### config.mk
export PLATFORM = asap7
export DESIGN_NAME = uart_coef_loader
export DESIGN_NICKNAME = d
export VERILOG_FILES = /design/src/rtl/uart_coef_loader.sv
export SDC_FILE = /design/constraint.sdc
export NUM_CORES = 1
export LEC_CHECK = 0
export ABC_AREA = 1
export BUFFER_PORTS_ARGS = -buffer_cell BUFx2_ASAP7_75t_R
export CORE_MARGIN = 1.5
export CORE_UTILIZATION = 35
export CORNER = BC
export CTS_CLUSTER_DIAMETER = 5
export DETAILED_ROUTE_END_ITERATION = 8
export SETUP_SLACK_MARGIN = 15.0
export SLEW_MARGIN = 10
export SYNTH_ARGS = -nofsm -noshare
export SYNTH_HDL_FRONTEND = slang
export SYNTH_SLANG_ARGS = --single-unit
### constraint.sdc
# times in ps, capacitances in fF
create_clock -name sys_clk -period 2190 [get_ports sys_clk]
set_input_delay 219 -clock sys_clk [delete_from_list [all_inputs] [get_ports sys_clk]]
set_output_delay 219 -clock sys_clk [all_outputs]
set_load 1 [all_outputs]
### src/rtl/uart_coef_loader.sv
// rtl/uart_coef_loader.sv - coefficient-load frame parser with shadow buffer, commit and ACK/NAK reply
// Sits between uart_receive and uart_sender; drives the FIR coefficient bank.
module uart_coef_loader #(
  parameter int          NUM_COEF    = 16,
  parameter int          COEF_W      = 16,
  parameter logic [7:0]  HDR_BYTE    = 8'hA5,
  parameter logic [7:0]  ACK_BYTE    = 8'h06,
  parameter logic [7:0]  NAK_BYTE    = 8'h15,
  parameter int          TIMEOUT_CYC = 5_000_000
) (
  input  logic                         sys_clk,
  input  logic                         sys_rst,
  input  logic [7:0]                   rx_data,
  input  logic                         rx_valid,
  input  logic                         tx_busy,
  output logic                         tx_en,
  output logic [7:0]                   tx_data,
  output logic [NUM_COEF*COEF_W-1:0]   coef_bus,
  output logic                         coef_load,
  output logic                         busy,
  output logic                         frame_err
);

  localparam int TMO_W = $clog2(TIMEOUT_CYC + 1);
  localparam int BUS_W = NUM_COEF * COEF_W;

  typedef enum logic [2:0] {
    S_IDLE, S_ADDR, S_LEN, S_DATA_H, S_DATA_L, S_CSUM, S_COMMIT, S_RESP
  } state_t;

  // Reply phases: wait for a free sender, wait for it to start, wait for it to finish.
  typedef enum logic [1:0] {
    R_SEND, R_WAIT_HI, R_WAIT_LO
  } resp_t;

  state_t              state_q, state_d;
  resp_t               resp_q, resp_d;
  logic [7:0]          addr_q, addr_d;
  logic [7:0]          len_q, len_d;
  logic [7:0]          idx_q, idx_d;
  logic [7:0]          cnt_q, cnt_d;
  logic [7:0]          xor_q, xor_d;
  logic [7:0]          hi_q, hi_d;
  logic [TMO_W-1:0]    tmo_q, tmo_d;
  logic [COEF_W-1:0]   shadow_q [NUM_COEF];
  logic [COEF_W-1:0]   shadow_d [NUM_COEF];
  logic [BUS_W-1:0]    coef_bus_q, coef_bus_d;
  logic                coef_load_q, coef_load_d;
  logic                tx_en_q, tx_en_d;
  logic [7:0]          tx_data_q, tx_data_d;
  logic                frame_err_q, frame_err_d;

  logic                in_frame;
  logic                timeout_hit;
  logic                go_resp;
  logic                resp_nak;
  logic [15:0]         rx_word;
  logic [8:0]          len_end;
  logic [8:0]          commit_lo;
  logic [8:0]          commit_hi;

  assign in_frame    = (state_q == S_ADDR) || (state_q == S_LEN) || (state_q == S_DATA_H) ||
                       (state_q == S_DATA_L) || (state_q == S_CSUM);
  // A byte arriving in the expiry cycle wins over the timeout.
  assign timeout_hit = in_frame && !rx_valid && (tmo_q == TMO_W'(TIMEOUT_CYC - 1));
  assign rx_word     = {hi_q, rx_data};
  assign len_end     = {1'b0, addr_q} + {1'b0, rx_data};
  assign commit_lo   = {1'b0, addr_q};
  assign commit_hi   = {1'b0, addr_q} + {1'b0, len_q};

  always_comb begin
    state_d     = state_q;
    resp_d      = resp_q;
    addr_d      = addr_q;
    len_d       = len_q;
    idx_d       = idx_q;
    cnt_d       = cnt_q;
    xor_d       = xor_q;
    hi_d        = hi_q;
    tmo_d       = '0;
    shadow_d    = shadow_q;
    coef_bus_d  = coef_bus_q;
    coef_load_d = 1'b0;
    tx_en_d     = 1'b0;
    tx_data_d   = tx_data_q;
    frame_err_d = 1'b0;
    go_resp     = 1'b0;
    resp_nak    = 1'b0;

    if (in_frame) begin
      tmo_d = rx_valid ? '0 : tmo_q + TMO_W'(1);
    end

    case (state_q)
      S_IDLE: begin
        if (rx_valid && (rx_data == HDR_BYTE)) begin
          state_d = S_ADDR;
        end
      end
      S_ADDR: begin
        if (rx_valid) begin
          addr_d  = rx_data;
          xor_d   = rx_data;
          state_d = S_LEN;
        end
      end
      S_LEN: begin
        if (rx_valid) begin
          xor_d = xor_q ^ rx_data;
          len_d = rx_data;
          if ((rx_data == 8'd0) || (len_end > 9'(NUM_COEF))) begin
            go_resp  = 1'b1;
            resp_nak = 1'b1;
          end else begin
            idx_d   = addr_q;
            cnt_d   = rx_data;
            state_d = S_DATA_H;
          end
        end
      end
      S_DATA_H: begin
        if (rx_valid) begin
          hi_d    = rx_data;
          xor_d   = xor_q ^ rx_data;
          state_d = S_DATA_L;
        end
      end
      S_DATA_L: begin
        if (rx_valid) begin
          xor_d = xor_q ^ rx_data;
          for (int i = 0; i < NUM_COEF; i++) begin
            if (idx_q == 8'(i)) begin
              shadow_d[i] = rx_word[COEF_W-1:0];
            end
          end
          idx_d   = idx_q + 8'd1;
          cnt_d   = cnt_q - 8'd1;
          state_d = (cnt_q == 8'd1) ? S_CSUM : S_DATA_H;
        end
      end
      S_CSUM: begin
        if (rx_valid) begin
          if (rx_data == xor_q) begin
            state_d = S_COMMIT;
          end else begin
            go_resp  = 1'b1;
            resp_nak = 1'b1;
          end
        end
      end
      S_COMMIT: begin
        for (int i = 0; i < NUM_COEF; i++) begin
          if ((9'(i) >= commit_lo) && (9'(i) < commit_hi)) begin
            coef_bus_d[i*COEF_W +: COEF_W] = shadow_q[i];
          end
        end
        coef_load_d = 1'b1;
        go_resp     = 1'b1;
      end
      S_RESP: begin
        case (resp_q)
          R_SEND: begin
            if (!tx_busy) begin
              tx_en_d = 1'b1;
              resp_d  = R_WAIT_HI;
            end
          end
          R_WAIT_HI: begin
            if (tx_busy) begin
              resp_d = R_WAIT_LO;
            end
          end
          default: begin
            if (!tx_busy) begin
              state_d = S_IDLE;
            end
          end
        endcase
      end
      default: state_d = S_IDLE;
    endcase

    if (timeout_hit) begin
      go_resp  = 1'b1;
      resp_nak = 1'b1;
    end

    // Reply byte is latched on entry so it is stable well before tx_en.
    if (go_resp) begin
      state_d     = S_RESP;
      resp_d      = R_SEND;
      tx_data_d   = resp_nak ? NAK_BYTE : ACK_BYTE;
      frame_err_d = resp_nak;
    end
  end

  always_ff @(posedge sys_clk or posedge sys_rst) begin
    if (sys_rst) begin
      state_q     <= S_IDLE;
      resp_q      <= R_SEND;
      addr_q      <= '0;
      len_q       <= '0;
      idx_q       <= '0;
      cnt_q       <= '0;
      xor_q       <= '0;
      hi_q        <= '0;
      tmo_q       <= '0;
      for (int i = 0; i < NUM_COEF; i++) begin
        shadow_q[i] <= '0;
      end
      coef_bus_q  <= '0;
      coef_load_q <= 1'b0;
      tx_en_q     <= 1'b0;
      tx_data_q   <= '0;
      frame_err_q <= 1'b0;
    end else begin
      state_q     <= state_d;
      resp_q      <= resp_d;
      addr_q      <= addr_d;
      len_q       <= len_d;
      idx_q       <= idx_d;
      cnt_q       <= cnt_d;
      xor_q       <= xor_d;
      hi_q        <= hi_d;
      tmo_q       <= tmo_d;
      shadow_q    <= shadow_d;
      coef_bus_q  <= coef_bus_d;
      coef_load_q <= coef_load_d;
      tx_en_q     <= tx_en_d;
      tx_data_q   <= tx_data_d;
      frame_err_q <= frame_err_d;
    end
  end

  assign tx_en     = tx_en_q;
  assign tx_data   = tx_data_q;
  assign coef_bus  = coef_bus_q;
  assign coef_load = coef_load_q;
  assign busy      = (state_q != S_IDLE);
  assign frame_err = frame_err_q;

endmodule
==> metrics.txt, run 1 <==
cell type with the largest total area after synthesis DFFASRHQNx1; WL M2 3881 um; CP Buf/Inv Count 2; top-count cell post-synth DFFASRHQNx1; Slowest cell on crit path OA21x2; RSZ-0062 raised after global routing false; worst vdd ir 1.272 mV; Resize count post-CTS 0; Worst Path Required 2249 ps; switching share of total power 32.31%; First DRT Iteration DRCs 604; status complete, no violations; H-tree levels 3; Die H 37.02 um; M4 routed WL 790 um; crit-path max FO 32; yosys warns 1; setup bufs post-CTS 0; leakage power 255.0 nW; via count 26180; vias in the first global route 22797; largest net degree at the start of global routing 117; RD Place Congestion 0.5510; Layout fillers 5624; post-layout min period 480.0 ps; post-route DRC violation count 0; HPWL Detailed 6151 um; max-cap viol count 0; syn avg cell area 0.1519 um^2; register bit total from synthesis 594; internal power 1.299 mW; largest cells by area after synthesis DFFASRHQNx1 (56%), NAND2x1 (8.3%), OA21x2 (7.3%); Final Hold Vio Count 0; PwrDens 3895 mW/mm^2; pre-CTS setup slack 1636 ps; DIE AREA 0.001370 mm^2; Sink Count 594; clock share of power 38.7%; Final WS setup 1710 ps; post-synthesis sequential area ratio 55.59%; DR WL M3 4466 um; fin crit share 21.92%; Main synth FF type DFFASRHQNx1; clk buf depth 3; count of pins over their slew limit 0; Rel. slew slack 20.07%; crit end category flop; Worst path most repeated cell NAND2x2; top post-synthesis cells by count DFFASRHQNx1 (594), NAND2x1 (386), INVx1 (348); worst skew pair latency 87 ps; Buffers on Ports 275; delay-heaviest family, CP compound AO/OA/AOI/OAI gates; clock slew at reported path FFs 9 ps; number of antenna diodes 0; Peak Freq 2.083 GHz; slew at the pin closest to its max-slew limit 255.8 ps; Yosys cell types 42; CP startpoint kind input pin; Final Setup Violations 0; Max Clock Skew 11.74 ps; mapped cell area 405.1 um^2; crit path DAT 539 ps; first-pass GRT wire length 14010 um; standard-cell rows 125; slowest cell delay on critical path 82 ps; Cells after Synth 2667; final wirelength 9440 um; Num CTS Buffers 100; Hold/Removal Path Class reg2reg; Util after Layout 43.00%; DR top layer M5; critical path type in2reg; drt wl/cell 2.426 um; Synth top area share 55.59%; global route overflow 0; chip width 37.02 um; GRT Util Overall 8.236%; core area 0.001146 mm^2; CTS tree built; Top Ports 280; total negative setup slack 0 ps; initial core utilization 35.33%; layout cell share with drive strength beyond 1 24.79%; Psw 0.6204 mW; Root Driver BUFx8; share of synthesized registers carrying an async set or reset 100.0%; CP cell instances BUFx2 > INVx2 > NOR2x1 > OAI21x1 > AOI21x1 > NAND2x2 > NAND2x2 > XOR2x1 > NAND2x2 > OAI21x1 > OA21x2 > NAND2x2 > OAI21x1; nets@finish 3506; cts hold-fix bufs 0; combinational share of power 29.3%; TritonRoute pass-1 iters 4; Syn-to-layout area delta 21.70%; Final ANT Viol Nets 0; DR vias/cell 6.728; Seq pwr share 32.0%
[final timing paths]
check                      cells after the start  slack [ps]          start            end
min reg2reg                                    1          30  shadow_q[218]   coef_bus[42]
min                                            1          30  shadow_q[218]   coef_bus[42]
min in group asynchronous                      2         163        sys_rst  coef_bus[111]
max in group asynchronous                      4        1740        sys_rst  shadow_q[100]
max reg2reg                                   11        1756      addr_q[0]   coef_bus[92]
max                                           13        1710     rx_data[0]       idx_q[2]
[power groups by stage]
stage | logic [mW] | registers (mW) | clock network, mW
2_1_floorplan | 0.440 | 0.625 | 0
3_3_place_gp | 0.566 | 0.620 | 0
3_5_place_dp | 0.569 | 0.620 | 0
4_1_cts | 0.571 | 0.614 | 0.750
5_1_grt | 0.598 | 0.620 | 0.769
6_report | 0.563 | 0.614 | 0.743
[layout make-up]
cell class              instances  area, um^2  area share, %
clock inverters                47       6.736          1.366
repair buffers                289       21.74          4.410
flip-flops and latches        594       225.2          45.68
tie cells                     598       26.16          5.306
inverters                     362       16.17          3.280
well taps                     313       9.127          1.852
multi-input cells            1547       149.9          30.41
clock buffers                 141       37.94          7.696
[metrics by stage]
stage          power [mW]  instances  hold WS (ps)  area (um^2)
2_1_floorplan       1.065       3263         36.03        431.1
3_3_place_gp        1.186       3702         38.74        448.0
3_5_place_dp        1.189       3702         38.25        448.0
4_1_cts             1.935       3890         30.46        492.6
5_1_grt             1.987       3891         33.07        493.0
6_report            1.920       3891         30.03        493.0
[flip-flops by register name (all words and copies together) (netlist names)]
name       flops
state_q        3
hi_q           8
shadow_q     256
tx_en          1
resp_q         2
idx_q          8
len_q          8
cnt_q          8
xor_q          8
frame_err      1
coef_load      1
addr_q         8
coef_bus     256
tmo_q         23
tx_data        3
[routing by layer]
metal  vias to the layer above  GRT usage (%)
M7                           -              0
M2                       15114          20.81
M1                        9402              -
M3                        1363          15.87
M4                         301          1.979
M5                           0          1.813
M6                           0              0
[cells in the final DEF (no fill, tap or decap), drive strengths merged, types with 2 or more instances in the layout]
cell / Yosys / final
NAND3: 6 / 6
XNOR2: 15 / 15
NAND2: 426 / 426
AOI211: 2 / 2
OR2: 6 / 6
TIELO: 1 / 4
AND3: 76 / 76
XOR2: 15 / 15
AND5: 3 / 3
TIEHI: 1 / 594
BUF: 162 / 430
FA: 2 / 2
OA22: 4 / 4
AND2: 21 / 21
AO21: 242 / 242
CKINVDC: 0 / 9
AOI21: 25 / 25
NOR2: 288 / 288
OA21: 290 / 290
AND4: 8 / 8
INV: 362 / 400
OR4: 6 / 6
DFFASRHQN: 594 / 594
OAI21: 107 / 107
[cells by family (layout without fill, tap and decap cells)]
kind of cell / Yosys count / count (layout) / synth area share, %
and+or+nand+nor: 842 / 842 / 19.02
AOI/OAI and AO/OA: 672 / 672 / 16.64
DFF: 594 / 594 / 55.59
buffers and inverters: 524 / 839 / 7.382
xor gates and xnor gates: 30 / 30 / 1.213
adders and majority gates: 3 / 3 / 0.1332
other: 2 / 598 / 0.02160
(Power assumes the default switching activity.)
==> inputs of run 2 (changes only) <==
ABC_AREA = 0   (was 1)
clock period = 430 ps   (was 2190 ps; I/O delays follow)
==> run 2 against run 1 <==
  * Clock skew down 0.54 ps
  * Critical path depth down 1
  * Register-to-register slack worse by 1700 ps
  * Core utilization up 0.41 points
  * Flip-flop and latch count unchanged
  * Sequential power rose to 4.4 times the previous value
  * Hold slack worse by 22 ps
  * Largest cell class unchanged
  * Wire length up 3.4%
  * Final cell count down 2.3%
==> metrics.txt, run 2 <==
GRT Util Overall 8.480% (+0.24 points); CP cell instances OR2x2 > FAx1 > INVx1 > FAx1 > AND2x2 > AO211x2 > NAND3x1 > OR2x2 > OA211x2 > BUFx6f > NAND2x1 > OA21x2; chip width 36.77 um (-0.66%); Buffers on Ports 275 (unchanged); M4 routed WL 715 um (-9.5%); crit-path max FO 20 (-38%); fin crit share 88.93%; clock slew at reported path FFs 10 ps (about the same); mapped cell area 399.3 um^2 (-1.4%); post-route DRC violation count 0 (unchanged); critical path type reg2reg; global route overflow 0 (unchanged); delay-heaviest family, CP simple AND/OR/NAND/NOR gates; max-cap viol count 0 (unchanged); reg-to-reg slack, setup 48 ps (-1709 ps); FF-to-FF path depth 12 (+1); Main synth FF type DFFASRHQNx1; vias in the first global route 23452 (+2.9%); top post-synthesis cells by count DFFASRHQNx1 (594), NAND2x1 (352), OA21x2 (346); crit path DAT 446 ps (-94 ps); worst skew pair latency 85 ps (-3 ps); clk buf depth 3 (unchanged); pre-CTS setup slack 60.75 ps (-1575 ps); via count 26663 (+1.8%); Util after Layout 43.41% (+0.41 points); RR Startpoint len_q[0]; setup bufs post-CTS 0 (unchanged); drt wl/cell 2.566 um (+5.8%); Final Setup Violations 0 (unchanged); yosys warns 1 (unchanged); initial core utilization 35.33% (about the same); TritonRoute pass-1 iters 4 (unchanged); Critical Path Start len_q[0]; crit end category flop; Final WS setup 47.60 ps (-1662 ps); DR WL M3 4860 um (+8.8%); worst vdd ir 4.883 mV (+280%); leakage power 266.3 nW (+4.4%); Slowest cell on crit path OA211x2; Die H 36.77 um (-0.66%); Yosys cell types 41 (-2.4%); status complete, no violations; largest cells by area after synthesis DFFASRHQNx1 (56%), OA21x2 (8.8%), NAND2x1 (7.7%); post-layout min period 382.4 ps; Final Hold Vio Count 0 (unchanged); CP startpoint kind flop; Syn-to-layout area delta 22.86%; Root Driver BUFx8; count of pins over their slew limit 0 (unchanged); Worst Path Required 493 ps (-1756 ps); Top Ports 280 (unchanged); worst r2r dst coef_bus[27]; nets@finish 3422 (-2.4%); syn avg cell area 0.1560 um^2 (+2.7%); standard-cell rows 124 (-0.80%); Seq pwr share 32.7% (+0.7 points); register bit total from synthesis 594 (unchanged); Rel. slew slack 25.54% (+5.5 points); RSZ-0062 raised after global routing false; Synth top area share 56.40% (+0.81 points); share of synthesized registers carrying an async set or reset 100.0% (unchanged); CP Buf/Inv Count 2 (unchanged); cell type with the largest total area after synthesis DFFASRHQNx1; First DRT Iteration DRCs 685 (+13%); total negative setup slack 0 ps (unchanged); slowest cell delay on critical path 55 ps (-27 ps); crit path to coef_bus[27]; Max Clock Skew 11.20 ps (-0.5353 ps); number of cells on the critical path 12 (-1); first-pass GRT wire length 14340 um (+2.4%); Peak Freq 2.615 GHz; core area 0.001130 mm^2 (-1.4%); number of antenna diodes 0 (unchanged); Hold/Removal Path Class in2reg; RD Place Congestion 0.5659 (+2.7%); top-count cell post-synth DFFASRHQNx1; layout cell share with drive strength beyond 1 30.41% (+5.6 points); largest net degree at the start of global routing 164 (+40%); Cells after Synth 2560 (-4.0%); commonest non-fill, non-tap cells in the layout DFFASRHQNx1 (594), TIEHIx1 (594), NAND2x1 (352); Psw 2.681 mW (+330%); Resize count post-CTS 0 (unchanged); internal power 5.595 mW (+330%); switching share of total power 32.39% (+0.081 points); cts hold-fix bufs 15 (+15); Num CTS Buffers 97 (-3.0%); Final ANT Viol Nets 0 (unchanged); DIE AREA 0.001352 mm^2 (-1.3%); final wirelength 9758 um (+3.4%); PwrDens 16870 mW/mm^2 (+330%); slew at the pin closest to its max-slew limit 238.3 ps (-17.50 ps); post-synthesis sequential area ratio 56.40% (+0.81 points); hold path depth 3 (+2); HPWL Detailed 6527 um (+6.1%); combinational share of power 23.6% (-5.7 points); WL M2 3889 um (+0.21%); DR vias/cell 7.011 (+4.2%); H-tree levels 3 (unchanged); Sink Count 594 (unchanged); CTS tree built; clock share of power 43.6% (+4.9 points)
-- run 2: changes by cell type in the layout (fill, tap and decap cells not counted), moves of 17 or more --
cell and delta:
AND2x2 +95, AND3x1 +98, AO21x1 -189, AOI21x1 +209, BUFx2 +17, BUFx3 +24, INVx1 -39, NAND2x1 -34
NAND2x2 -40, NOR2x1 -261, OA21x2 +56, OAI21x1 -94
-- run 2: worst min-delay path by stage --
stage / startpoint / end / slack, ps
after floorplan: shadow_q[152] / shadow_q[152] / 37
after global placement: shadow_q[152] / shadow_q[152] / 38
after detailed placement: shadow_q[155] / shadow_q[155] / 39
after CTS: rx_data[7] / len_q[7] / 0.2
after global routing: rx_data[2] / shadow_q[66] / 3
final: rx_data[2] / shadow_q[66] / 8
-- run 2: power groups by stage --
stage	clock, mW	sequential [mW]	combinational [mW]
4_1_cts	3.64	2.71	1.97
5_1_grt	3.73	2.74	2.06
6_report	3.61	2.71	1.96
2_1_floorplan	0	2.54	1.60
3_5_place_dp	0	2.74	1.96
3_3_place_gp	0	2.74	1.95
-- run 2: layout make-up --
cell class                 instances  area (um^2)
fill                            5590        639.4
clock buffer                     126        34.29
clock inverter                    57        8.413
tie                              598        26.16
tap                              311        9.069
inverter                         309        13.69
timing repair buffer             337        26.65
sequential                       594        225.2
multi-input combinational       1471        147.1
-- run 2: kinds of logic (layout without fill, tap and decap cells) --
kind of cell	after synthesis	in the layout	synth area share (%)
other cells	2	598	0.02191
xor+xnor	24	24	0.9677
compound gates	695	695	18.97
buf+inv	493	829	6.745
simple gates	746	746	16.66
fa+ha+maj	6	6	0.2337
flops	594	594	56.40
-- run 2: worst min-delay path, delay by kind of cell --
family	cells	cell delay, ps
buffers and inverters	2	32
AOI/OAI and AO/OA	1	22
-- run 2: metal layers --
layer | GRT usage [%] | part of all wire (%)
M2 | 20.23 | 40
M3 | 17.35 | 50
M4 | 1.916 | 7.3
M5 | 1.916 | 3.0
M6 | 0 | 0
M7 | 0 | 0
-- run 2: through the flow --
stage | cell area [um^2] | hold slack [ps] | cells | total power [mW]
6_report | 490.5 | 7.566 | 3803 | 8.276
5_1_grt | 490.5 | 2.751 | 3803 | 8.524
4_1_cts | 490.1 | 0.2281 | 3802 | 8.320
3_5_place_dp | 446.3 | 38.87 | 3604 | 4.698
3_3_place_gp | 446.3 | 38.39 | 3604 | 4.689
2_1_floorplan | 425.4 | 37.28 | 3156 | 4.145
==> inputs of run 3 (changes only) <==
--- a/config.mk
+++ b/config.mk
@@ -8,4 +8,5 @@
 export ABC_AREA = 0
 export BUFFER_PORTS_ARGS = -buffer_cell BUFx2_ASAP7_75t_R
+export CAP_MARGIN = 20
 export CORE_MARGIN = 1.5
 export CORE_UTILIZATION = 35
@@ -13,4 +14,5 @@
 export CTS_CLUSTER_DIAMETER = 5
 export DETAILED_ROUTE_END_ITERATION = 8
+export PLACE_DENSITY = 0.54
 export SETUP_SLACK_MARGIN = 15.0
 export SLEW_MARGIN = 10
==> constraint.sdc (replaced) <==
# times in ps, capacitances in fF
create_clock -name sys_clk -period 430 [get_ports sys_clk]
set_input_delay 0 -clock sys_clk [delete_from_list [all_inputs] [get_ports sys_clk]]
set_output_delay 0 -clock sys_clk [all_outputs]
set_load 1 [all_outputs]
==> run 3 against run 2 <==
  * Non-clock buffer count up 45
  * Clock power up 8.0%
  * Sequential power about the same
  * Largest power group unchanged
  * Power up 3.6%
  * Highest routed layer unchanged
  * Clock-buffer cell count up 12
  * Core utilization up 0.43 points
  * Final cell count up 1.5%
  * Critical path type unchanged
==> metrics.txt, run 3 (same netlist as run 2, synthesis figures left out) <==
status complete, no violations; worst r2r dst coef_bus[150]; RD Place Congestion 0.5483 (-3.1%); layout cell share with drive strength beyond 1 31.53% (+1.1 points); global route overflow 0 (unchanged); post-layout min period 375.6 ps (-6.807 ps); setup bufs post-CTS 0 (unchanged); slowest cell delay on critical path 66 ps (+11 ps); FF-to-FF path depth 11 (-1); GRT Util Overall 8.692% (+0.21 points); internal power 5.883 mW (+5.1%); DR WL M3 4804 um (-1.2%); Seq pwr share 31.6% (-1.1 points); CP startpoint kind flop; nets@finish 3475 (+1.5%); core area 0.001130 mm^2 (unchanged); worst hold start rx_data[4]; Final Setup Violations 0 (unchanged); Worst Path Required 493 ps (about the same); M4 routed WL 779 um (+9.0%); DR vias/cell 6.924 (-1.2%); Psw 2.690 mW (+0.32%); First DRT Iteration DRCs 658 (-3.9%); largest net degree at the start of global routing 94 (-43%); hold path depth 6 (+3); crit end category flop; Critical Path Start len_q[0]; Cell Area, Placed 445.5 um^2 (-0.18%); DIE AREA 0.001352 mm^2 (unchanged); commonest non-fill, non-tap cells in the layout DFFASRHQNx1 (594), TIEHIx1 (594), NAND2x1 (352); Hold/Removal Path Class in2reg; final instance area 495.4 um^2 (+0.99%); Root Driver BUFx8; clk buf depth 3 (unchanged); worst vdd ir 5.348 mV (+9.5%); Die H 36.77 um (unchanged); Rel. slew slack 22.45% (-3.1 points); leakage power 270.9 nW (+1.7%); Buffers on Ports 275 (unchanged); HPWL Detailed 6439 um (-1.3%); RR Startpoint len_q[0]; number of antenna diodes 0 (unchanged); worst skew pair latency 87 ps (+2 ps); fin crit share 87.35% (-1.6 points); PwrDens 17310 mW/mm^2 (+2.6%); switching share of total power 31.37% (-1.0 points); clock share of power 45.5% (+1.9 points); first-pass GRT wire length 14610 um (+1.9%); TritonRoute pass-1 iters 4 (unchanged); drt wl/cell 2.576 um (+0.39%); vias in the first global route 23499 (+0.20%); Final ANT Viol Nets 0 (unchanged); slew at the pin closest to its max-slew limit 248.2 ps (+9.895 ps); RSZ-0062 raised after global routing false; via count 26725 (+0.23%); Peak Freq 2.662 GHz (+1.8%); chip width 36.77 um (unchanged); critical path type reg2reg; CTS tree built; combinational share of power 22.9% (-0.7 points); count of pins over their slew limit 0 (unchanged); Cells after DPL 3604 (unchanged); total negative setup slack 0 ps (unchanged); WL M2 4070 um (+4.7%); crit-path max FO 32 (+60%); Sink Count 594 (unchanged); Max Clock Skew 10.46 ps (-0.7467 ps); Syn-to-layout area delta 24.07%; initial core utilization 35.33% (unchanged); Num CTS Buffers 105 (+8.2%); Final Hold Vio Count 0 (unchanged); clock slew at reported path FFs 9 ps (-2 ps); post-route DRC violation count 0 (unchanged); reg-to-reg slack, setup 54 ps (+7 ps); max-cap viol count 0 (unchanged); H-tree levels 3 (unchanged); Final Non-Filler Cells 3860 (+1.5%); Hold Path End shadow_q[196]; standard-cell rows 124 (unchanged); Slowest cell on crit path OA211x2; CP cell instances OR2x2 > FAx1 > INVx1 > FAx1 > AND2x2 > AO211x2 > NAND3x1 > AND2x2 > OA211x2 > NAND2x1 > OA21x2; Top Ports 280 (unchanged); final wirelength 9943 um (+1.9%); crit path DAT 439 ps (-7 ps)
run 3: how the worst max path moves through the flow:
stage / end / cells after the start
finish: coef_bus[150] / 11
global route: coef_bus[156] / 11
CTS: coef_bus[153] / 11
detailed placement: coef_bus[147] / 11
global placement: coef_bus[228] / 6
floorplan: addr_q[0] / 1
run 3: critical path, delay by kind of cell (launching register included):
family / cells / cell delay [ps]
adders and majority gates: 2 / 45
DFF: 1 / 49
and+or+nand+nor: 5 / 115
AOI/OAI and AO/OA: 3 / 106
buffers and inverters: 1 / 16
run 3: per-layer routing:
layer	part of all wire, %	track usage (%)
M3	48	17.09
M6	0	0
M4	7.8	2.057
M5	2.9	1.860
M2	41	21.60
M7	0	0
run 3: power groups by stage:
stage	Combinational, mW	Clock, mW	Sequential, mW
finish	1.97	3.90	2.71
global route	2.08	4.03	2.73
CTS	1.99	3.93	2.71
detailed placement	1.95	0	2.74
global placement	1.95	0	2.74
floorplan	1.60	0	2.55
run 3: metrics by stage:
stage                     utilization (%)  power, mW  hold WS, ps  setup WS (ps)
after floorplan                         -      4.154       0.2531          52.67
after global placement              39.43      4.687        15.11          65.91
after detailed placement            39.43      4.691        15.13          66.95
after CTS                           43.84      8.627       0.9834          57.59
after global routing                43.84      8.837        6.598          42.22
final                               43.84      8.573        10.11          54.40
run 3: timing repair:
item,in CTS,in global routing
resized for setup,0,0
endpoints found under the hold margin,648,0
hold buffers,61,0
run 3: cell type report:
| class | count | area, um^2 |
|---|---|---|
| Fill cell | 5737 | 634.6 |
| Sequential cell | 594 | 225.2 |
| Multi-Input combinational cell | 1471 | 147.1 |
| Clock buffer | 138 | 38.65 |
| Timing Repair Buffer | 382 | 28.81 |
| Tie cell | 598 | 26.16 |
| Inverter | 309 | 13.66 |
| Tap cell | 311 | 9.069 |
| Clock inverter | 57 | 6.780 |
